This design was run with modified .lib files in place of the original ASAP7 PDK's. Gate delays, capacitances and power were changed (see the excerpt below), so these are not the results of the original ASAP7. The PDK's .lef, .gds and wire RC files are unchanged.

**config.mk**
```make
export PLATFORM = asap7
export DESIGN_NAME = hc194_seq_ctrl_flat
export DESIGN_NICKNAME = d
export VERILOG_FILES = /design/src/rtl/hc194_seq_ctrl_if.sv /design/src/rtl/hc194_seq_ctrl.sv /design/src/flat_wrapper.sv
export SDC_FILE = /design/constraint.sdc
export NUM_CORES = 1
export LEC_CHECK = 0
export BC_NLDM_LIB_FILES = /design/modified/asap7sc7p5t_AO_RVT_FF_nldm_211120.lib /design/modified/asap7sc7p5t_INVBUF_RVT_FF_nldm_220122.lib /design/modified/asap7sc7p5t_OA_RVT_FF_nldm_211120.lib /design/modified/asap7sc7p5t_SIMPLE_RVT_FF_nldm_211120.lib /design/modified/asap7sc7p5t_SEQ_RVT_FF_nldm_220123.lib
export BUFFER_PORTS_ARGS = -buffer_cell BUFx4_ASAP7_75t_R
export CAP_MARGIN = 20
export CELL_PAD_IN_SITES_DETAIL_PLACEMENT = 1
export CELL_PAD_IN_SITES_GLOBAL_PLACEMENT = 1
export CORE_MARGIN = 1.2
export CORE_UTILIZATION = 30
export CORNER = BC
export CTS_CLUSTER_DIAMETER = 20
export DETAILED_ROUTE_END_ITERATION = 10
export PLACE_DENSITY = 0.63
export SLEW_MARGIN = 25
export SYNTH_ARGS = -nofsm -noshare
export SYNTH_HDL_FRONTEND = slang
export SYNTH_SLANG_ARGS = --single-unit
```
**constraint.sdc**
```tcl
# times in ps, capacitances in fF
create_clock -name CP -period 170 [get_ports CP]
set_input_delay 8.5 -clock CP [delete_from_list [all_inputs] [get_ports CP]]
set_output_delay 8.5 -clock CP [all_outputs]
set_load 3 [all_outputs]
```
**src/rtl/hc194_seq_ctrl_if.sv**
```systemverilog
// Command channel for hc194_seq_ctrl: valid/ready handshake plus command fields.
interface hc194_seq_ctrl_if #(
  parameter int CNT_W = 3
);
  logic             cmd_valid;
  logic             cmd_ready;
  logic [0:3]       cmd_data;
  logic             cmd_dir;
  logic             cmd_rot;
  logic             cmd_ser;
  logic [CNT_W-1:0] cmd_cnt;
  logic             cmd_abort;

  modport master (
    output cmd_valid, cmd_data, cmd_dir, cmd_rot, cmd_ser, cmd_cnt, cmd_abort,
    input  cmd_ready
  );

  modport slave (
    input  cmd_valid, cmd_data, cmd_dir, cmd_rot, cmd_ser, cmd_cnt, cmd_abort,
    output cmd_ready
  );
endinterface

```
**src/rtl/hc194_seq_ctrl.sv**
```systemverilog
// Command sequencer for one external HC194 4-bit universal shift register.
// Loads a word, shifts it left/right N times (fill or rotate), then returns Q.
module hc194_seq_ctrl #(
  parameter int CNT_W = 3
) (
  input  logic                   CP,
  input  logic                   MR,
  hc194_seq_ctrl_if.slave        cmd,
  output logic [1:0]             S,
  output logic [0:3]             D,
  output logic                   DSR,
  output logic                   DSL,
  input  logic [0:3]             Q,
  output logic                   busy,
  output logic                   done,
  output logic [0:3]             result
);

  typedef enum logic [1:0] {
    IDLE  = 2'd0,
    LOAD  = 2'd1,
    SHIFT = 2'd2,
    DONE  = 2'd3
  } state_t;

  state_t           state;
  logic [CNT_W-1:0] remaining;
  logic [CNT_W-1:0] cnt_l;
  logic [0:3]       data_l;
  logic             dir_l;
  logic             rot_l;
  logic             ser_l;
  logic             ready_q;
  logic             shift_en;

  assign cmd.cmd_ready = ready_q;

  // Sequencer FSM; S, D, busy and ready are registered alongside the state
  // so they always equal the decode of the state they accompany.
  always_ff @(posedge CP or negedge MR) begin
    if (!MR) begin
      state     <= IDLE;
      remaining <= '0;
      cnt_l     <= '0;
      data_l    <= '0;
      dir_l     <= 1'b0;
      rot_l     <= 1'b0;
      ser_l     <= 1'b0;
      done      <= 1'b0;
      result    <= '0;
      S         <= 2'b00;
      D         <= '0;
      busy      <= 1'b0;
      ready_q   <= 1'b1;
      shift_en  <= 1'b0;
    end else begin
      done <= 1'b0;
      if (state != IDLE && cmd.cmd_abort) begin
        state    <= IDLE;
        S        <= 2'b00;
        D        <= '0;
        busy     <= 1'b0;
        ready_q  <= 1'b1;
        shift_en <= 1'b0;
      end else begin
        case (state)
          IDLE: begin
            if (cmd.cmd_valid && ready_q) begin
              data_l  <= cmd.cmd_data;
              dir_l   <= cmd.cmd_dir;
              rot_l   <= cmd.cmd_rot;
              ser_l   <= cmd.cmd_ser;
              cnt_l   <= cmd.cmd_cnt;
              state   <= LOAD;
              S       <= 2'b11;
              D       <= cmd.cmd_data;
              busy    <= 1'b1;
              ready_q <= 1'b0;
            end
          end
          LOAD: begin
            remaining <= cnt_l;
            D         <= '0;
            if (cnt_l == '0) begin
              state <= DONE;
              S     <= 2'b00;
            end else begin
              state    <= SHIFT;
              S        <= dir_l ? 2'b10 : 2'b01;
              shift_en <= 1'b1;
            end
          end
          SHIFT: begin
            remaining <= remaining - CNT_W'(1);
            if (remaining == CNT_W'(1)) begin
              state    <= DONE;
              S        <= 2'b00;
              shift_en <= 1'b0;
            end
          end
          DONE: begin
            result  <= Q;
            done    <= 1'b1;
            state   <= IDLE;
            busy    <= 1'b0;
            ready_q <= 1'b1;
          end
          default: begin
            state    <= IDLE;
            S        <= 2'b00;
            D        <= '0;
            busy     <= 1'b0;
            ready_q  <= 1'b1;
            shift_en <= 1'b0;
          end
        endcase
      end
    end
  end

  // Serial inputs: rotate feeds back the outgoing end bit, otherwise the fill bit.
  always_comb begin
    DSR = 1'b0;
    DSL = 1'b0;
    if (shift_en) begin
      if (rot_l) begin
        DSR = Q[3];
        DSL = Q[0];
      end else begin
        DSR = ser_l;
        DSL = ser_l;
      end
    end
  end

endmodule

```
**src/flat_wrapper.sv**
```systemverilog
// flat-port wrapper written by rule: the top's interface ports become plain ports
module hc194_seq_ctrl_flat 
#(
  parameter int CNT_W = 3
)
  (CP, MR, S, D, DSR, DSL, Q, busy, done, result, cmd_cmd_valid, cmd_cmd_data, cmd_cmd_dir, cmd_cmd_rot, cmd_cmd_ser, cmd_cmd_cnt, cmd_cmd_abort, cmd_cmd_ready);
  hc194_seq_ctrl_if #(.CNT_W(CNT_W)) cmd_i ();
  input  logic CP;
  input  logic MR;
  output logic [1:0] S;
  output logic [0:3] D;
  output logic DSR;
  output logic DSL;
  input  logic [0:3] Q;
  output logic busy;
  output logic done;
  output logic [0:3] result;
  input wire logic [$bits(cmd_i.cmd_valid)-1:0] cmd_cmd_valid;
  input wire logic [$bits(cmd_i.cmd_data)-1:0] cmd_cmd_data;
  input wire logic [$bits(cmd_i.cmd_dir)-1:0] cmd_cmd_dir;
  input wire logic [$bits(cmd_i.cmd_rot)-1:0] cmd_cmd_rot;
  input wire logic [$bits(cmd_i.cmd_ser)-1:0] cmd_cmd_ser;
  input wire logic [$bits(cmd_i.cmd_cnt)-1:0] cmd_cmd_cnt;
  input wire logic [$bits(cmd_i.cmd_abort)-1:0] cmd_cmd_abort;
  output wire logic [$bits(cmd_i.cmd_ready)-1:0] cmd_cmd_ready;
  assign cmd_i.cmd_valid = cmd_cmd_valid;
  assign cmd_i.cmd_data = cmd_cmd_data;
  assign cmd_i.cmd_dir = cmd_cmd_dir;
  assign cmd_i.cmd_rot = cmd_cmd_rot;
  assign cmd_i.cmd_ser = cmd_cmd_ser;
  assign cmd_i.cmd_cnt = cmd_cmd_cnt;
  assign cmd_i.cmd_abort = cmd_cmd_abort;
  assign cmd_cmd_ready = cmd_i.cmd_ready;
  hc194_seq_ctrl #(.CNT_W(CNT_W)) u_core (.CP(CP), .MR(MR), .cmd(cmd_i), .S(S), .D(D), .DSR(DSR), .DSL(DSL), .Q(Q), .busy(busy), .done(done), .result(result));
endmodule
```
**asap7_excerpts/config.mk**
```make
# Excerpt of asap7/config.mk
# A value set with ?= is a default, which the design's own settings replace.
export DONT_USE_CELLS          = *x1p*_ASAP7* *xp*_ASAP7*
export DONT_USE_CELLS          += SDF* ICG*
export IO_PLACER_H             ?= M4
export IO_PLACER_V             ?= M5
export PLACE_DENSITY ?= 0.60
export MIN_ROUTING_LAYER       ?= M2
export MIN_CLK_ROUTING_LAYER   ?= M4
export MAX_ROUTING_LAYER       ?= M7
```
**asap7_excerpts/tech.lef**
```lef
# Excerpt of asap7/lef/asap7_tech_1x_201209.lef
LAYER M2
  TYPE ROUTING ;
  DIRECTION HORIZONTAL ;
  WIDTH 0.018 ;
  PITCH 0.045 0.036 ;
END M2
LAYER M3
  TYPE ROUTING ;
  DIRECTION VERTICAL ;
  PITCH 0.036 ;
  WIDTH 0.018 ;
END M3
LAYER M4
  TYPE ROUTING ;
  DIRECTION HORIZONTAL ;
  PITCH 0.048 ;
  WIDTH 0.024 ;
END M4
LAYER M5
  TYPE ROUTING ;
  DIRECTION VERTICAL ;
  PITCH 0.048 ;
  WIDTH 0.024 ;
END M5
LAYER M6
  TYPE ROUTING ;
  DIRECTION HORIZONTAL ;
  PITCH 0.064 ;
  WIDTH 0.032 ;
END M6
LAYER M7
  TYPE ROUTING ;
  DIRECTION VERTICAL ;
  PITCH 0.064 ;
  WIDTH 0.032 ;
  TYPE ROUTING ;
  DIRECTION VERTICAL ;
END M7
# Excerpt of asap7/lef/asap7sc7p5t_28_R_1x_220121a.lef
SITE asap7sc7p5t
  CLASS CORE ;
  SIZE 0.054 BY 0.270 ;
END asap7sc7p5t
```
**asap7_excerpts/setRC.tcl**
```tcl
# Excerpt of asap7/setRC.tcl
# kohm/um and fF/um, for estimates until the routed wires are extracted.
set_layer_rc -layer M2 -resistance 4.62311E-02 -capacitance 1.84542E-01
set_layer_rc -layer M3 -resistance 3.63251E-02 -capacitance 1.53955E-01
set_layer_rc -layer M4 -resistance 2.03083E-02 -capacitance 1.89434E-01
set_layer_rc -layer M5 -resistance 1.93005E-02 -capacitance 1.71593E-01
set_layer_rc -layer M6 -resistance 1.18619E-02 -capacitance 1.76146E-01
set_layer_rc -layer M7 -resistance 1.25311E-02 -capacitance 1.47030E-01
set_wire_rc -signal -resistance 3.23151E-02 -capacitance 1.73323E-01
set_wire_rc -clock -resistance 5.13971E-02 -capacitance 1.44549E-01
```
**asap7_excerpts/modified/cells.lib**
```liberty
/* modified .lib: these are not the original PDK's values */
/* Excerpt of the modified library that the flow read. Cells: for some kinds of gate, the type with
   the most instances after synthesis of run 1. It also covers part of the worst setup path after
   layout of run 1. Some of that path's arcs have their delay table, with only the index points near
   the path's slews and loads. Of an arc's conditions, only those that set its delay on the path are
   kept. Further tables are examples, with their first few index points only. Units and nominal
   conditions, the same in each file, are given once. Everything else is left out. */
/* /design/modified/asap7sc7p5t_AO_RVT_FF_nldm_211120.lib (modified) */
library (asap7sc7p5t_AO_RVT_FF_nldm_211120) {
  delay_model : table_lookup;
  capacitive_load_unit (1,ff);
  leakage_power_unit : "1pW";
  time_unit : "1ps";
  voltage_unit : "1V";
  nom_voltage : 0.77;
  lu_table_template (delay_template_7x7_x1) {
    variable_1 : input_net_transition;
    variable_2 : total_output_net_capacitance;
  }
  power_lut_template (power_template_7x7_x1) {
    variable_1 : input_transition_time;
    variable_2 : total_output_net_capacitance;
  }
  cell (AO21x1_ASAP7_75t_R) {
    area : 0.08748;
    leakage_power () {
      value : 72.1733;
    }
    pin (Y) {
      direction : output;
      function : "(A1 * A2) + (B)";
      max_capacitance : 46.08;
      internal_power () {
        related_pin : "B";
        when : "(!A1 * !A2)";
        rise_power (power_template_7x7_x1) {
          index_1 ("5, 10, 20");
          index_2 ("0.72, 1.44");
          values ( \
            "0.110861, 0.116076", \
            "0.105538, 0.10983", \
            "0.102421, 0.106311" \
          );
        }
      }
    }
    pin (A1) {
      direction : input;
      capacitance : 0.74401;
    }
    pin (A2) {
      direction : input;
      capacitance : 0.761008;
    }
    pin (B) {
      direction : input;
      capacitance : 0.761356;
    }
  }
  cell (AO22x2_ASAP7_75t_R) {
    area : 0.1458;
    pin (Y) {
      direction : output;
      function : "(A1 * A2) + (B1 * B2)";
      max_capacitance : 92.16;
      timing () {
        related_pin : "B1";
        timing_sense : positive_unate;
        timing_type : combinational;
        when : "(!A1 * A2 * B2)";
        cell_rise (delay_template_7x7_x1) {
          index_1 ("20, 40, 80");
          index_2 ("1.44, 2.88");
          values ( \
            "21.4577, 24.5337", \
            "24.4738, 27.6335", \
            "28.8806, 32.1314" \
          );
        }
      }
    }
    pin (A1) {
      direction : input;
      capacitance : 0.687245;
    }
    pin (A2) {
      direction : input;
      capacitance : 0.746932;
    }
    pin (B1) {
      direction : input;
      capacitance : 0.731257;
    }
    pin (B2) {
      direction : input;
      capacitance : 0.778519;
    }
  }
}
/* /design/modified/asap7sc7p5t_INVBUF_RVT_FF_nldm_220122.lib (modified) */
library (asap7sc7p5t_INVBUF_RVT_FF_nldm_211120) {
  lu_table_template (delay_template_7x7_x1) {
    variable_1 : input_net_transition;
    variable_2 : total_output_net_capacitance;
  }
  power_lut_template (power_template_7x7_x1) {
    variable_1 : input_transition_time;
    variable_2 : total_output_net_capacitance;
  }
  cell (BUFx2_ASAP7_75t_R) {
    area : 0.0729;
    leakage_power () {
      value : 110.463;
    }
    pin (Y) {
      direction : output;
      function : "A";
      max_capacitance : 92.16;
    }
    pin (A) {
      direction : input;
      capacitance : 0.744384;
    }
  }
  cell (BUFx3_ASAP7_75t_R) {
    area : 0.08748;
    pin (Y) {
      direction : output;
      function : "A";
      max_capacitance : 92.16;
      timing () {
        related_pin : "A";
        timing_sense : positive_unate;
        timing_type : combinational;
        cell_rise (delay_template_7x7_x1) {
          index_1 ("10, 20, 40");
          index_2 ("2.88, 5.76, 11.52, 23.04");
          values ( \
            "11.3788, 13.6016, 17.6881, 25.6067", \
            "13.4712, 15.7037, 19.757, 27.6783", \
            "16.2689, 18.5266, 22.651, 30.5372" \
          );
        }
      }
    }
    pin (A) {
      direction : input;
      capacitance : 0.894632;
    }
  }
  cell (INVx1_ASAP7_75t_R) {
    area : 0.04374;
    leakage_power () {
      value : 40.4441;
    }
    pin (Y) {
      direction : output;
      function : "!A";
      max_capacitance : 46.08;
      timing () {
        related_pin : "A";
        timing_sense : negative_unate;
        timing_type : combinational;
        cell_rise (delay_template_7x7_x1) {
          index_1 ("5, 10, 20");
          index_2 ("0.72, 1.44, 2.88");
          values ( \
            "4.99362, 6.89237, 10.6104", \
            "6.41468, 8.50924, 12.2106", \
            "8.42575, 11.208, 15.5921" \
          );
        }
      }
      internal_power () {
        related_pin : "A";
        rise_power (power_template_7x7_x1) {
          index_1 ("5, 10, 20");
          index_2 ("0.72, 1.44");
          values ( \
            "0.251344, 0.258861", \
            "0.242001, 0.246525", \
            "0.245264, 0.247032" \
          );
        }
      }
    }
    pin (A) {
      direction : input;
      capacitance : 0.827296;
    }
  }
}
/* /design/modified/asap7sc7p5t_OA_RVT_FF_nldm_211120.lib (modified) */
library (asap7sc7p5t_OA_RVT_FF_nldm_211120) {
  lu_table_template (delay_template_7x7_x1) {
    variable_1 : input_net_transition;
    variable_2 : total_output_net_capacitance;
  }
  cell (OA211x2_ASAP7_75t_R) {
    area : 0.11664;
    leakage_power () {
      value : 134.041;
    }
    pin (Y) {
      direction : output;
      function : "(A1 * B * C) + (A2 * B * C)";
      max_capacitance : 92.16;
      timing () {
        related_pin : "A1";
        timing_sense : positive_unate;
        timing_type : combinational;
        cell_rise (delay_template_7x7_x1) {
          index_1 ("5, 10, 20");
          index_2 ("1.44, 2.88, 5.76");
          values ( \
            "13.3577, 15.348, 18.6352", \
            "14.3373, 16.2616, 19.5646", \
            "16.2233, 18.1943, 21.4849" \
          );
        }
      }
    }
    pin (A1) {
      direction : input;
      capacitance : 0.514108;
    }
    pin (A2) {
      direction : input;
      capacitance : 0.541898;
    }
    pin (B) {
      direction : input;
      capacitance : 0.415166;
    }
    pin (C) {
      direction : input;
      capacitance : 0.424898;
    }
  }
}
/* /design/modified/asap7sc7p5t_SIMPLE_RVT_FF_nldm_211120.lib (modified) */
library (asap7sc7p5t_SIMPLE_RVT_FF_nldm_250407) {
  lu_table_template (delay_template_7x7) {
    variable_1 : input_net_transition;
    variable_2 : total_output_net_capacitance;
  }
  cell (AND2x2_ASAP7_75t_R) {
    area : 0.08748;
    cell_leakage_power : 120.634;
    leakage_power () {
      value : 120.634;
    }
    pin (Y) {
      direction : output;
      function : "(A * B)";
      max_capacitance : 92.16;
      timing () {
        related_pin : "A";
        timing_sense : positive_unate;
        timing_type : combinational;
        cell_rise (delay_template_7x7) {
          index_1 ("5, 10, 20");
          index_2 ("1.44, 2.88");
          values ( \
            "16.2724, 19.0587", \
            "17.3585, 20.1422", \
            "19.2969, 22.0953" \
          );
        }
      }
    }
    pin (A) {
      direction : input;
      capacitance : 0.62208;
    }
    pin (B) {
      direction : input;
      capacitance : 0.634712;
    }
  }
  cell (MAJx2_ASAP7_75t_R) {
    area : 0.13122;
    cell_leakage_power : 120.469;
    leakage_power () {
      value : 120.469;
    }
    pin (Y) {
      direction : output;
      function : "(A * B) + (A * C) + (B * C)";
      max_capacitance : 92.16;
      timing () {
        related_pin : "A";
        timing_sense : positive_unate;
        timing_type : combinational;
        cell_rise (delay_template_7x7) {
          index_1 ("5, 10, 20");
          index_2 ("1.44, 2.88, 5.76");
          values ( \
            "14.2339, 16.4361, 20.2034", \
            "15.471, 17.6698, 21.4279", \
            "17.9182, 20.1104, 23.8598" \
          );
        }
      }
    }
    pin (A) {
      direction : input;
      capacitance : 0.633685;
    }
    pin (B) {
      direction : input;
      capacitance : 1.20067;
    }
    pin (C) {
      direction : input;
      capacitance : 1.03398;
    }
  }
  cell (NAND2x1_ASAP7_75t_R) {
    area : 0.08748;
    cell_leakage_power : 87.6274;
    leakage_power () {
      value : 87.6274;
    }
    pin (Y) {
      direction : output;
      function : "(!A) + (!B)";
      max_capacitance : 46.08;
    }
    pin (A) {
      direction : input;
      capacitance : 1.24083;
    }
    pin (B) {
      direction : input;
      capacitance : 1.24263;
    }
  }
  cell (NAND2x2_ASAP7_75t_R) {
    area : 0.1458;
    pin (Y) {
      direction : output;
      function : "(!A) + (!B)";
      max_capacitance : 92.16;
      timing () {
        related_pin : "A";
        timing_sense : negative_unate;
        timing_type : combinational;
        cell_fall (delay_template_7x7) {
          index_1 ("5, 10, 20");
          index_2 ("1.44, 2.88");
          values ( \
            "6.99751, 8.87472", \
            "8.02532, 10.1149", \
            "9.36822, 11.7809" \
          );
        }
      }
    }
    pin (A) {
      direction : input;
      capacitance : 2.41395;
    }
    pin (B) {
      direction : input;
      capacitance : 2.55502;
    }
  }
  cell (NOR2x1_ASAP7_75t_R) {
    area : 0.08748;
    cell_leakage_power : 66.5157;
    leakage_power () {
      value : 66.5157;
    }
    pin (Y) {
      direction : output;
      function : "(!A * !B)";
      max_capacitance : 46.08;
      timing () {
        related_pin : "A";
        timing_sense : negative_unate;
        timing_type : combinational;
        cell_rise (delay_template_7x7) {
          index_1 ("5, 10");
          index_2 ("0.72, 1.44");
          values ( \
            "7.61952, 9.74092", \
            "8.98815, 11.1773" \
          );
        }
      }
    }
    pin (A) {
      direction : input;
      capacitance : 1.04586;
    }
    pin (B) {
      direction : input;
      capacitance : 1.06002;
    }
  }
  cell (OR2x2_ASAP7_75t_R) {
    area : 0.08748;
    cell_leakage_power : 173.014;
    leakage_power () {
      value : 173.014;
    }
    pin (Y) {
      direction : output;
      function : "(A) + (B)";
      max_capacitance : 92.16;
      timing () {
        related_pin : "A";
        timing_sense : positive_unate;
        timing_type : combinational;
        cell_rise (delay_template_7x7) {
          index_1 ("5, 10, 20");
          index_2 ("1.44, 2.88");
          values ( \
            "11.9983, 13.9768", \
            "13.3093, 15.2826", \
            "15.7802, 17.7534" \
          );
        }
      }
    }
    pin (A) {
      direction : input;
      capacitance : 0.648754;
    }
    pin (B) {
      direction : input;
      capacitance : 0.646407;
    }
  }
  cell (TIEHIx1_ASAP7_75t_R) {
    area : 0.04374;
    cell_leakage_power : 1.51348;
    leakage_power () {
      value : 1.51348;
    }
    pin (H) {
      direction : output;
      function : "1";
    }
  }
  cell (XOR2x2_ASAP7_75t_R) {
    area : 0.16038;
    cell_leakage_power : 272.856;
    leakage_power () {
      value : 272.856;
    }
    pin (Y) {
      direction : output;
      function : "(A * !B) + (!A * B)";
      max_capacitance : 92.16;
      timing () {
        related_pin : "A";
        timing_sense : non_unate;
        timing_type : combinational;
        cell_rise (delay_template_7x7) {
          index_1 ("5, 10, 20");
          index_2 ("1.44, 2.88, 5.76");
          values ( \
            "27.2262, 30.2733, 35.4604", \
            "28.9557, 32.0076, 37.1937", \
            "31.9635, 35.018, 40.2072" \
          );
        }
      }
    }
    pin (A) {
      direction : input;
      capacitance : 1.42403;
    }
    pin (B) {
      direction : input;
      capacitance : 1.54689;
    }
  }
}
/* /design/modified/asap7sc7p5t_SEQ_RVT_FF_nldm_220123.lib (modified) */
library (asap7sc7p5t_SEQ_RVT_FF_nldm_220123) {
  lu_table_template (delay_template_7x7) {
    variable_1 : input_net_transition;
    variable_2 : total_output_net_capacitance;
  }
  power_lut_template (passive_power_template_7x1) {
    variable_1 : input_transition_time;
  }
  cell (DFFASRHQNx1_ASAP7_75t_R) {
    area : 0.37908;
    leakage_power () {
      value : 324.141;
    }
    pin (QN) {
      direction : output;
      function : "IQN";
      max_capacitance : 46.08;
      timing () {
        related_pin : "CLK";
        timing_sense : non_unate;
        timing_type : rising_edge;
        cell_rise (delay_template_7x7) {
          index_1 ("20, 40, 80");
          index_2 ("0.72, 1.44, 2.88");
          values ( \
            "45.2835, 49.1801, 55.5952", \
            "49.618, 53.4995, 59.9163", \
            "55.264, 59.1646, 65.5775" \
          );
        }
      }
    }
    pin (CLK) {
      direction : input;
      capacitance : 0.493089;
      internal_power () {
        when : "(!D * !RESETN * !SETN * !QN)";
        rise_power (passive_power_template_7x1) {
          index_1 ("5, 10");
          values ( \
            "0.39471, 0.388999" \
          );
        }
      }
    }
    pin (D) {
      direction : input;
      capacitance : 0.61096;
    }
    pin (RESETN) {
      direction : input;
      capacitance : 0.786851;
    }
    pin (SETN) {
      direction : input;
      capacitance : 1.14117;
    }
    ff (IQN,IQNN) {
      clear : "!SETN";
      clocked_on : "CLK";
      next_state : "!D";
      preset : "!RESETN";
    }
  }
}
```
The following results are with the modified .lib, not the original.
### The excerpt's cells in the synthesized netlist of run 1

Instances and area
* DFFASRHQNx1: count 25, area of all instances 9.477 um2
* INVx1: count 23, area of all instances 1.006 um2
* AO21x1: count 12, area of all instances 1.050 um2
* NOR2x1: count 7, area of all instances 0.612 um2
* OA211x2: count 6, area of all instances 0.700 um2
* NAND2x1: count 6, area of all instances 0.525 um2
* AND2x2: count 4, area of all instances 0.350 um2
* OR2x2: count 4, area of all instances 0.350 um2
* BUFx2: count 3, area of all instances 0.219 um2
* AO22x2: count 2, area of all instances 0.292 um2
* XOR2x2: count 1, area of all instances 0.160 um2
* NAND2x2: count 1, area of all instances 0.146 um2
* MAJx2: count 1, area of all instances 0.131 um2
* BUFx3: count 1, area of all instances 0.087 um2
* TIEHIx1: count 1, area of all instances 0.044 um2
* types not in the excerpt (17): count 34, area of all instances 3.893 um2
* all cells: count 131, area of all instances 19.041 um2

### Slew, load and delay along the final worst setup path of run 1

With extracted wires. A load is pins plus wire; the timer also models wire resistance, so a delay can differ from the table's value at that load.

* path type: reg2reg
* clock arrival at the launching flip-flop: 28.2 ps

Arc by arc
* DFFASRHQNx1: timing arc CLK->QN, edges rise->rise, input wire delay 0.0 ps, slew at the input 23.2 ps, fanout 2, load capacitance 1.95 fF, cell delay 52.1 ps, output arrival 80.3 ps
* BUFx3: timing arc A->Y, edges rise->rise, input wire delay 0.2 ps, slew at the input 24.0 ps, fanout 7, load capacitance 7.87 fF, cell delay 17.3 ps, output arrival 97.8 ps
* NAND2x2: timing arc A->Y, edges rise->fall, input wire delay 1.0 ps, slew at the input 15.7 ps, fanout 2, load capacitance 1.75 fF, cell delay 9.2 ps, output arrival 108.1 ps
* AO21x2: timing arc B->Y, edges fall->fall, input wire delay 0.1 ps, slew at the input 11.7 ps, fanout 5, load capacitance 4.71 fF, cell delay 28.6 ps, output arrival 136.8 ps
* NAND2x1: timing arc B->Y, edges fall->rise, input wire delay 0.3 ps, slew at the input 19.6 ps, fanout 4, load capacitance 3.74 fF, cell delay 23.9 ps, output arrival 161.0 ps
* AO22x2: timing arc B1->Y, edges rise->rise, input wire delay 0.6 ps, slew at the input 34.5 ps, fanout 1, load capacitance 0.78 fF, cell delay 22.2 ps, output arrival 183.8 ps

* arrival: 183.8 ps
* required time: 185.9 ps
* path slack: 2.0 ps

The following results are with the modified .lib, not the original.
==> results.ini, run 1 <==
[clock_tree]
latest_clock_arrival_within_the_worst_skew_pair_ps=29
tritoncts.num_buffers=3
cts.sinks=25
clkTransAtPathRegs_ps=23
resized_gates_after_cts=0
cts_buffer_depth=2
cts_root_buf=BUFx2
tritoncts_clock_tree=built
cts_htree_levels=1

[synthesis]
synth-seq-cells=25
yosys_warnings=1
synth-compound-area-share_pct=22.8
synth_fa_ha_area_share_pct=0.689
synth_simple_gate_area_share_pct=17.0
largest_family_of_logic_cells_by_synthesized_area=compound AO/OA/AOI/OAI gates
syn_inst=131
syn-cell-area_um2=19.0
synth_sequential_area_ratio_pct=49.8
post_synth_num_cell_types=32
synthesis.area_per_instance_um2=0.145
synth_xor_area_share_pct=0.842

[worst_setup_path]
path_cells=BUFx3 > NAND2x2 > AO21x2 > NAND2x1 > AO22x2
rr_startpoint=u_core.state[1]
r2r_slack_ps=2
regToRegEndpoint=u_core.D[0]
timing.critical_path.from_type=register
max_stage_delay_ps=52
r2r_cells=5
timing.critical_path.from=u_core.state[1]
critPathKind=register to register
worst_setup_path_end_kind=register
crit_path_top_delay_cell=DFFASRHQNx1
cp_max_fo=7
worstPathArrival_ps=184
critPathRequiredTime_ps=186

[route]
route.m3.wl_um=206
avgRoutedWirePerCell_um=1.52
route.final.wire_length_um=410
drtPass1Iterations=2
m4RoutedLength_um=26
drt-m2-wl_um=164
detailroute.via_count=1456
drt_iter0_markers=42
ant_nets=0
vias_per_cell=5.41
post-route-drc-count=0

[power]
power.switching_fraction_pct=34.3
power_density_nw_per_um2=56800
clock_power_share_pct=7.7
power_leakage_nw=17.4
pwr-share-comb_pct=59.7
p_sw_w=0.000527
seq_power_share_pct=32.6
internal_power_w=0.00101
vdd_drop_max_uv=8380

[place]
hpwl_dp_um=323
post-place-cells=247
number_of_buffer_cells_added_on_primary_ports=32
place_ws_ps=5.59
place_congestion=0.496

[timing]
post_route_skew_ps=2.46
final.min_clock_period_ps=168
worst_slew_pin_slew_ps=68.9
hold_violations=0
rsz0062_at_grt=true
layout_worst_path_cycle_share_pct=98.8
clock.fmax_mhz=5950
final_setup_vio_count=0
timing.slew.headroom_pct=78.5
final_critical_path_setup_slack_ps=2.04
max_slew_violation_count=0
hold_slack_ps=0.905

[global_routing]
first_global_vias=1466
gr-usage-m4_pct=1.74
grt_overflow_total=0
grt.m3_usage_pct=9.97
grt_first_pass_wirelength_um=670
global_route.usage.total_pct=4.72
m2_layer_usage_reported_by_global_route_pct=9.64
pin_count_of_the_biggest_net_entering_global_routing=26
most_utilized_layer_in_the_global_route_result=M3

[job]
cap_violations=0

[final_layout]
layout.cells.non_filler=269
post_route_cells_drive_above_1_share_pct=42.7
area_growth_pct=42.1
finish.net_count=232
final_core_utilization_pct=45.4
num_antenna_cells=0

[hold_path]
worstHoldPathType=input pin to register
hold_path_end=u_core.dir_l
timing.hold.worst.start=cmd_cmd_dir
hold_depth=3

[floorplanning]
die_w_um=10.4
start_util_pct=31.9
die-area_um2=107
boundaryPins=33
core.rowCount=28
core_region_area_um2=59.6
chipHeight_um=10.4

[outcome]
outcome=finished clean

-- worst max path at each step --
stage,end,slack [ps],cells after the start
floorplan,u_core.shift_en,5,4
global placement,u_core.D[0],9,5
detailed placement,u_core.D[3],6,5
CTS,u_core.D[3],2,5
global route,u_core.D[3],-2,5
finish,u_core.D[0],2,5
-- power groups by stage --
stage | registers (W) | logic [W] | clock network, W
floorplan | 0.000525 | 0.000590 | 0
global placement | 0.000510 | 0.000889 | 0
detailed placement | 0.000511 | 0.000901 | 0
CTS | 0.000503 | 0.000913 | 0.000119
global route | 0.000508 | 0.000954 | 0.000126
finish | 0.000501 | 0.000917 | 0.000118
-- repair_timing --
action                                  CTS  global route
endpoints found under the hold margin    36             7
hold buffers                             14             3
setup buffers                             0             1
endpoints found under the setup margin    0             5
-- cell type report --
| type | count | area (um2) |
|---|---|---|
| Fill cell | 411 | 32.5 |
| Sequential cell | 25 | 9.48 |
| Multi-Input combinational cell | 74 | 7.87 |
| Timing Repair Buffer | 59 | 5.50 |
| Tap cell | 56 | 1.63 |
| Inverter | 26 | 1.20 |
| Tie cell | 25 | 1.09 |
| Clock buffer | 4 | 0.292 |
-- cells in the mapped netlist --
master	number	area (um2)
OR3x1	4	0.350
MAJx2	1	0.131
AND5x1	1	0.117
XOR2x2	1	0.160
TIEHIx1	1	0.0437
NOR2x1	7	0.612
OA21x2	3	0.306
NAND2x1	6	0.525
OR4x1	1	0.102
AO221x1	1	0.146
AND2x2	4	0.350
BUFx2	3	0.219
OR2x2	4	0.350
AND3x1	3	0.262
INVx2	2	0.117
BUFx6f	1	0.146
AND4x1	3	0.306
AO21x1	12	1.05
OA211x2	6	0.700
AO22x2	2	0.292
DFFASRHQNx1	25	9.48
INVx3	1	0.0729
NAND2x2	1	0.146
BUFx3	1	0.0875
AO32x1	2	0.233
INVx1	23	1.01
AND4x2	1	0.117
AOI221x1	1	0.204
OAI21x1	3	0.350
AO211x2	1	0.233
OAI22x1	5	0.729
AO21x2	1	0.102
-- placed cells by master, fill, tap and decap left out --
cell type and n:
BUFx6f 2, AO21x1 12, AO221x1 1, AND2x2 4, AND3x1 3, OR2x2 4
BUFx4 32, AO22x2 2, AOI221x1 1, NOR2x1 7, BUFx2 21, AO211x2 1
NAND2x1 6, NAND2x2 1, OR4x1 1, INVx1 23, MAJx2 1, OA21x2 3
BUFx3 8, DFFASRHQNx1 25, AND4x1 3, INVx2 2, OA211x2 6, AO21x2 1
OR3x1 4, AND4x2 1, TIEHIx1 25, AO32x1 2, OAI22x1 5, OAI21x1 3
INVx3 1, XOR2x2 1, AND5x1 1
-- flip-flops by register name (all words and copies together) (netlist names) --
| name | cells |
|---|---|
| u_core.done | 1 |
| u_core.shift_en | 1 |
| u_core.state | 2 |
| u_core.cmd.cmd_ready | 1 |
| u_core.S | 2 |
| u_core.result | 4 |
| u_core.cnt_l | 3 |
| u_core.ser_l | 1 |
| u_core.D | 4 |
| u_core.busy | 1 |
| u_core.rot_l | 1 |
| u_core.remaining | 3 |
| u_core.dir_l | 1 |
-- per-stage QoR --
stage                     power (W)  TNS (ps)  instance area, um2
after floorplan             0.00111         0                20.1
after global placement      0.00140         0                25.4
after detailed placement    0.00141         0                25.4
after CTS                   0.00154         0                26.8
after global routing        0.00159     -7.92                27.1
final                       0.00154         0                27.1
-- cells by family (layout without fill, tap and decap cells) --
logic type	Yosys count	after routing
flops	25	25
buf+inv	31	89
fa+ha+maj	1	1
simple gates	35	35
compound gates	37	37
xor+xnor	1	1
other cells	1	25
-- critical path: cells and delay by family, from the launching register on --
kind,cells,cell delay [ps]
AND/OR/NAND/NOR,2,33
AO/OA/AOI/OAI,2,51
buffers and inverters,1,17
flip-flops,1,52
-- per-layer routing --
layer | up-vias | share of wire [%]
M3 | 59 | 50
M1 | 579 | -
M2 | 797 | 40
M5 | 0 | 3.2
M7 | - | 0
M6 | 0 | 0
M4 | 21 | 6.3
Note: power is estimated with default switching activity, not from simulation.
==> run 2: changes to the inputs <==
--- a/config.mk
+++ b/config.mk
@@ -16,7 +16,6 @@
 export CTS_CLUSTER_DIAMETER = 20
 export DETAILED_ROUTE_END_ITERATION = 10
 export PLACE_DENSITY = 0.63
-export SLEW_MARGIN = 25
 export SYNTH_ARGS = -nofsm -noshare
 export SYNTH_HDL_FRONTEND = slang
 export SYNTH_SLANG_ARGS = --single-unit
==> constraint.sdc (replaced) <==
# times in ps, capacitances in fF
create_clock -name CP -period 220 [get_ports CP]
set_input_delay 22 -clock CP [delete_from_list [all_inputs] [get_ports CP]]
set_output_delay 22 -clock CP [all_outputs]
set_load 3 [all_outputs]
The following results are with the modified .lib, not the original.
==> results.ini, run 2 (synthesized netlist as in run 1, its figures left out) <==
[route]
route.final.wire_length_um=405  ; was 410 um
vias_per_cell=5.60  ; was 5.41
drtPass1Iterations=2  ; unchanged
post-route-drc-count=0  ; unchanged
drt-m2-wl_um=159  ; was 164 um
avgRoutedWirePerCell_um=1.63  ; was 1.52 um
drt_iter0_markers=43  ; was 42
m4RoutedLength_um=27  ; was 26 um
detailroute.via_count=1395  ; was 1456
route.m3.wl_um=206  ; unchanged
ant_nets=0  ; unchanged

[global_routing]
global_route.usage.total_pct=4.73  ; was 4.72%
grt_overflow_total=0  ; unchanged
grt_first_pass_wirelength_um=668  ; was 670 um
first_global_vias=1402  ; was 1466
pin_count_of_the_biggest_net_entering_global_routing=25  ; was 26

[power]
clock_power_share_pct=8.1  ; was 7.7%
p_sw_w=0.000403  ; was 0.000527 W
seq_power_share_pct=35.8  ; was 32.6%
internal_power_w=0.000721  ; was 0.00101 W
vdd_drop_max_uv=6810  ; was 8380 uV
power.switching_fraction_pct=35.8  ; was 34.3%
power_leakage_nw=15.8  ; was 17.4 nW
power_density_nw_per_um2=44300  ; was 56800 nW/um2
pwr-share-comb_pct=56.1  ; was 59.7%

[clock_tree]
cts.sinks=25  ; unchanged
hold_buffers=4  ; was 14
tritoncts_clock_tree=built  ; unchanged
cts_htree_levels=1  ; unchanged
resized_gates_after_cts=0  ; unchanged
cts_root_buf=BUFx2  ; unchanged
clkTransAtPathRegs_ps=26  ; was 23 ps
latest_clock_arrival_within_the_worst_skew_pair_ps=30  ; was 29 ps
tritoncts.num_buffers=3  ; unchanged
cts_buffer_depth=2  ; unchanged
post_cts.repair.setup_buffers=0  ; unchanged

[final_layout]
area_growth_pct=33.3  ; was 42.1%
layout.cells.most_common=BUFx4  ; unchanged
mostFrequentLayoutCells=32 x BUFx4, 25 x DFFASRHQNx1, 25 x TIEHIx1  ; unchanged
reg_top3=u_core.D x4, u_core.result x4  ; unchanged
final_core_utilization_pct=42.6  ; was 45.4%
post_route_cells_drive_above_1_share_pct=36.8  ; was 42.7%
finish.net_count=212  ; was 232
num_antenna_cells=0  ; unchanged

[floorplanning]
start_util_pct=31.9  ; unchanged
core_region_area_um2=59.6  ; unchanged
die-area_um2=107  ; unchanged
die_w_um=10.4  ; unchanged
core.rowCount=28  ; unchanged
boundaryPins=33  ; unchanged
chipHeight_um=10.4  ; unchanged

[worst_setup_path]
timing.critical_path.from_type=register  ; unchanged
critPathKind=register to register  ; unchanged
worstPathArrival_ps=195  ; was 184 ps
timing.critical_path.from=u_core.state[0]  ; was u_core.state[1]
worst_setup_path_end_kind=register  ; unchanged
rr_startpoint=u_core.state[0]  ; was u_core.state[1]
cp_max_fo=19  ; was 7
critPathRequiredTime_ps=236  ; was 186 ps

[job]
cap_violations=0  ; unchanged

[timing]
post_route_skew_ps=3.30  ; was 2.46 ps
tns_ps=0  ; unchanged
worst_slew_pin_slew_ps=61.3  ; was 68.9 ps
clock.fmax_mhz=5590  ; was 5950 MHz
hold_violations=0  ; unchanged
final_setup_vio_count=0  ; unchanged
final.min_clock_period_ps=179  ; was 168 ps
rsz0062_at_grt=false  ; was true
layout_worst_path_cycle_share_pct=81.3  ; was 98.8%
max_slew_violation_count=0  ; unchanged
timing.slew.headroom_pct=80.8  ; was 78.5%

[place]
hpwl_dp_um=318  ; was 323 um
number_of_buffer_cells_added_on_primary_ports=32  ; unchanged
place_congestion=0.501  ; was 0.496

[outcome]
outcome=finished clean  ; unchanged

[hold_path]
worstHoldPathType=input pin to asynchronous set/reset pin  ; was input pin to register

run 2: routing by layer:
layer	share of wire [%]	track usage, %	vias to the layer above
M1	-	-	539
M2	39	9.93	781
M3	51	9.86	55
M4	6.7	1.81	20
M5	3.0	1.26	0
M6	0	0	0
M7	0	0	-
run 2: final timing paths:
path                                   endpoint  slack [ps]  cells past startpoint
min in group CP                 u_core.cnt_l[0]           3                      3
max in group asynchronous       u_core.shift_en         172                      5
min reg2reg                         u_core.S[0]          40                      1
min                        u_core.cmd.cmd_ready           3                      4
max                                 u_core.D[3]          41                      3
max reg2reg                         u_core.D[3]          41                      3
run 2: power groups by stage:
stage	Sequential, W	Clock, W	Combinational [W]
finish	0.000402	0.0000908	0.000631
global route	0.000408	0.0000962	0.000659
CTS	0.000403	0.0000925	0.000636
detailed placement	0.000409	0	0.000632
global placement	0.000407	0	0.000626
floorplan	0.000405	0	0.000456
run 2: final cells by class:
class	instances	area, um2
Clock inverter	1	0.0729
Inverter	26	1.20
Sequential cell	25	9.48
Timing Repair Buffer	39	3.82
Tap cell	56	1.63
Fill cell	388	34.2
Tie cell	25	1.09
Clock buffer	3	0.219
Multi-Input combinational cell	74	7.87
run 2: through the flow:
step                      worst slack, ps  area [um2]  total power, W  instances  hold slack [ps]
after floorplan                      55.3        20.1        0.000861        155            -6.37
after global placement               49.6        24.8         0.00103        241             25.9
after detailed placement             47.3        24.8         0.00104        241             25.9
after CTS                            43.3        25.4         0.00113        249             2.48
after global routing                 36.8        25.4         0.00116        249             2.49
final                                41.1        25.4         0.00112        249             2.56
run 2: worst max-delay path, stage by stage (launching register included):
cell         delay [ps]
DFFASRHQNx1          48
BUFx3                23
AND4x2               57
AO22x2               31
==> run 3: changes to the inputs <==
==> constraint.sdc (replaced) <==
# times in ps, capacitances in fF
create_clock -name CP -period 170 [get_ports CP]
set_input_delay 17 -clock CP [delete_from_list [all_inputs] [get_ports CP]]
set_output_delay 17 -clock CP [all_outputs]
set_load 3 [all_outputs]
The following results are with the modified .lib, not the original.
==> results.ini, run 3 (synthesized netlist as in run 1, its figures left out) <==
[route]
route.final.wire_length_um=406  ; was 405 um
drt_iter0_markers=29  ; was 43
vias_per_cell=5.48  ; was 5.60
post-route-drc-count=0  ; unchanged
detailroute.via_count=1446  ; was 1395
avgRoutedWirePerCell_um=1.54  ; was 1.63 um
ant_nets=0  ; unchanged
drtPass1Iterations=2  ; unchanged

[final_layout]
reg_top3=u_core.D x4, u_core.result x4  ; unchanged
area_growth_pct=40.3  ; was 33.3%
final_core_utilization_pct=44.8  ; was 42.6%
num_antenna_cells=0  ; unchanged
fillerInstances=407  ; was 388
post_route_cells_drive_above_1_share_pct=41.3  ; was 36.8%
finish.net_count=227  ; was 212
layout.cells.most_common=BUFx4  ; unchanged
mostFrequentLayoutCells=32 x BUFx4, 25 x DFFASRHQNx1, 25 x TIEHIx1  ; unchanged

[worst_setup_path]
crit_family=flip-flops  ; was simple AND/OR/NAND/NOR gates
path_cells=BUFx3 > NAND2x2 > AO21x2 > NAND2x1 > AO22x2  ; was BUFx3 > AND4x2 > AO22x2
max_stage_delay_ps=52  ; was 57 ps
crit_path_top_delay_cell=DFFASRHQNx1  ; was AND4x2
cp_max_fo=7  ; was 19
critPathKind=register to register  ; unchanged
worst-path-buf-inv=1  ; unchanged
worst_setup_path_end_kind=register  ; unchanged
critPathRequiredTime_ps=186  ; was 236 ps
timing.critical_path.from_type=register  ; unchanged
worstPathArrival_ps=184  ; was 195 ps

[timing]
layout_worst_path_cycle_share_pct=98.9  ; was 81.3%
clock.fmax_mhz=5950  ; was 5590 MHz
rsz0062_at_grt=true  ; was false
timing.slew.headroom_pct=78.5  ; was 80.8%
final_setup_vio_count=0  ; unchanged
max_slew_violation_count=0  ; unchanged
post_route_skew_ps=2.45  ; was 3.30 ps
worst_slew_pin_slew_ps=68.8  ; was 61.3 ps
hold_slack_ps=1.80  ; was 2.56 ps
hold_violations=0  ; unchanged
final.min_clock_period_ps=168  ; was 179 ps

[clock_tree]
cts_buffer_depth=2  ; unchanged
cts.sinks=25  ; unchanged
latest_clock_arrival_within_the_worst_skew_pair_ps=29  ; was 30 ps
cts_root_buf=BUFx2  ; unchanged
resized_gates_after_cts=0  ; unchanged
tritoncts_clock_tree=built  ; unchanged
clkTransAtPathRegs_ps=24  ; was 26 ps
cts_htree_levels=1  ; unchanged
tritoncts.num_buffers=3  ; unchanged

[place]
hpwl_dp_um=323  ; was 318 um
number_of_buffer_cells_added_on_primary_ports=32  ; unchanged
place_congestion=0.496  ; was 0.501

[global_routing]
grt_first_pass_wirelength_um=654  ; was 668 um
first_global_vias=1408  ; was 1402
grt_overflow_total=0  ; unchanged
pin_count_of_the_biggest_net_entering_global_routing=26  ; was 25
global_route.usage.total_pct=4.61  ; was 4.73%

[floorplanning]
core.rowCount=28  ; unchanged
die_w_um=10.4  ; unchanged
boundaryPins=33  ; unchanged
chipHeight_um=10.4  ; unchanged
core_region_area_um2=59.6  ; unchanged
start_util_pct=31.9  ; unchanged
die-area_um2=107  ; unchanged

[power]
vdd_drop_max_uv=8380  ; was 6810 uV
internal_power_w=0.00101  ; was 0.000721 W
power_density_nw_per_um2=57700  ; was 44300 nW/um2
seq_power_share_pct=32.5  ; was 35.8%
clock_power_share_pct=7.6  ; was 8.1%
power.switching_fraction_pct=34.2  ; was 35.8%
p_sw_w=0.000527  ; was 0.000403 W
pwr-share-comb_pct=59.9  ; was 56.1%
power_leakage_nw=17.2  ; was 15.8 nW

[outcome]
outcome=finished clean  ; unchanged

[job]
cap_violations=0  ; unchanged

[hold_path]
worstHoldPathType=input pin to register  ; was input pin to asynchronous set/reset pin

[run 3: timing repair]
item,4_1_cts,5_1_grt
setup endpoints to repair,0,6
hold buffers,4,7
endpoints found under the hold margin,27,7
setup buffers,0,2
[run 3: final cells by class]
cell class                 count  area (um2)  share of cell area [%]
clock buffer                   4       0.292                    1.09
inverter                      26        1.20                    4.48
multi-input combinational     74        7.87                    29.5
sequential                    25        9.48                    35.5
tap                           56        1.63                    6.11
tie                           25        1.09                    4.09
timing repair buffer          54        5.15                    19.3
[run 3: per-stage QoR]
step | TNS, ps | cell area [um2] | total power [W] | setup slack [ps] | instances
floorplan | 0 | 20.1 | 0.00111 | 5.27 | 155
global route | -7.92 | 26.7 | 0.00159 | -2.38 | 264
CTS | 0 | 26.0 | 0.00153 | 1.76 | 255
finish | 0 | 26.7 | 0.00154 | 1.88 | 264
global placement | 0 | 25.4 | 0.00140 | 9.34 | 247
detailed placement | 0 | 25.4 | 0.00141 | 5.59 | 247
[run 3: metal layers]
layer / global-route usage [%] / wire (um)
M6: 0 / 0
M4: 1.74 / 26
M3: 9.63 / 204
M7: 0 / 0
M2: 9.54 / 161
M5: 1.42 / 13
[run 3: power groups by stage]
stage,clock network [W],registers (W),logic [W]
after floorplan,0,0.000525,0.000590
after global placement,0,0.000510,0.000889
after detailed placement,0,0.000511,0.000901
after CTS,0.000119,0.000503,0.000906
after global routing,0.000126,0.000508,0.000959
final,0.000118,0.000500,0.000923
[run 3: path summary, 6_finish.rpt]
path,startpoint,endpoint,slack [ps],depth (start not counted)
max,u_core.state[1],u_core.D[0],2,5
min,cmd_cmd_abort,u_core.shift_en,2,2
max reg2reg,u_core.state[1],u_core.D[0],2,5
min reg2reg,u_core.S[0],u_core.S[0],40,1
max in group asynchronous,MR,u_core.cmd.cmd_ready,121,3
min in group asynchronous,MR,u_core.remaining[0],6,3
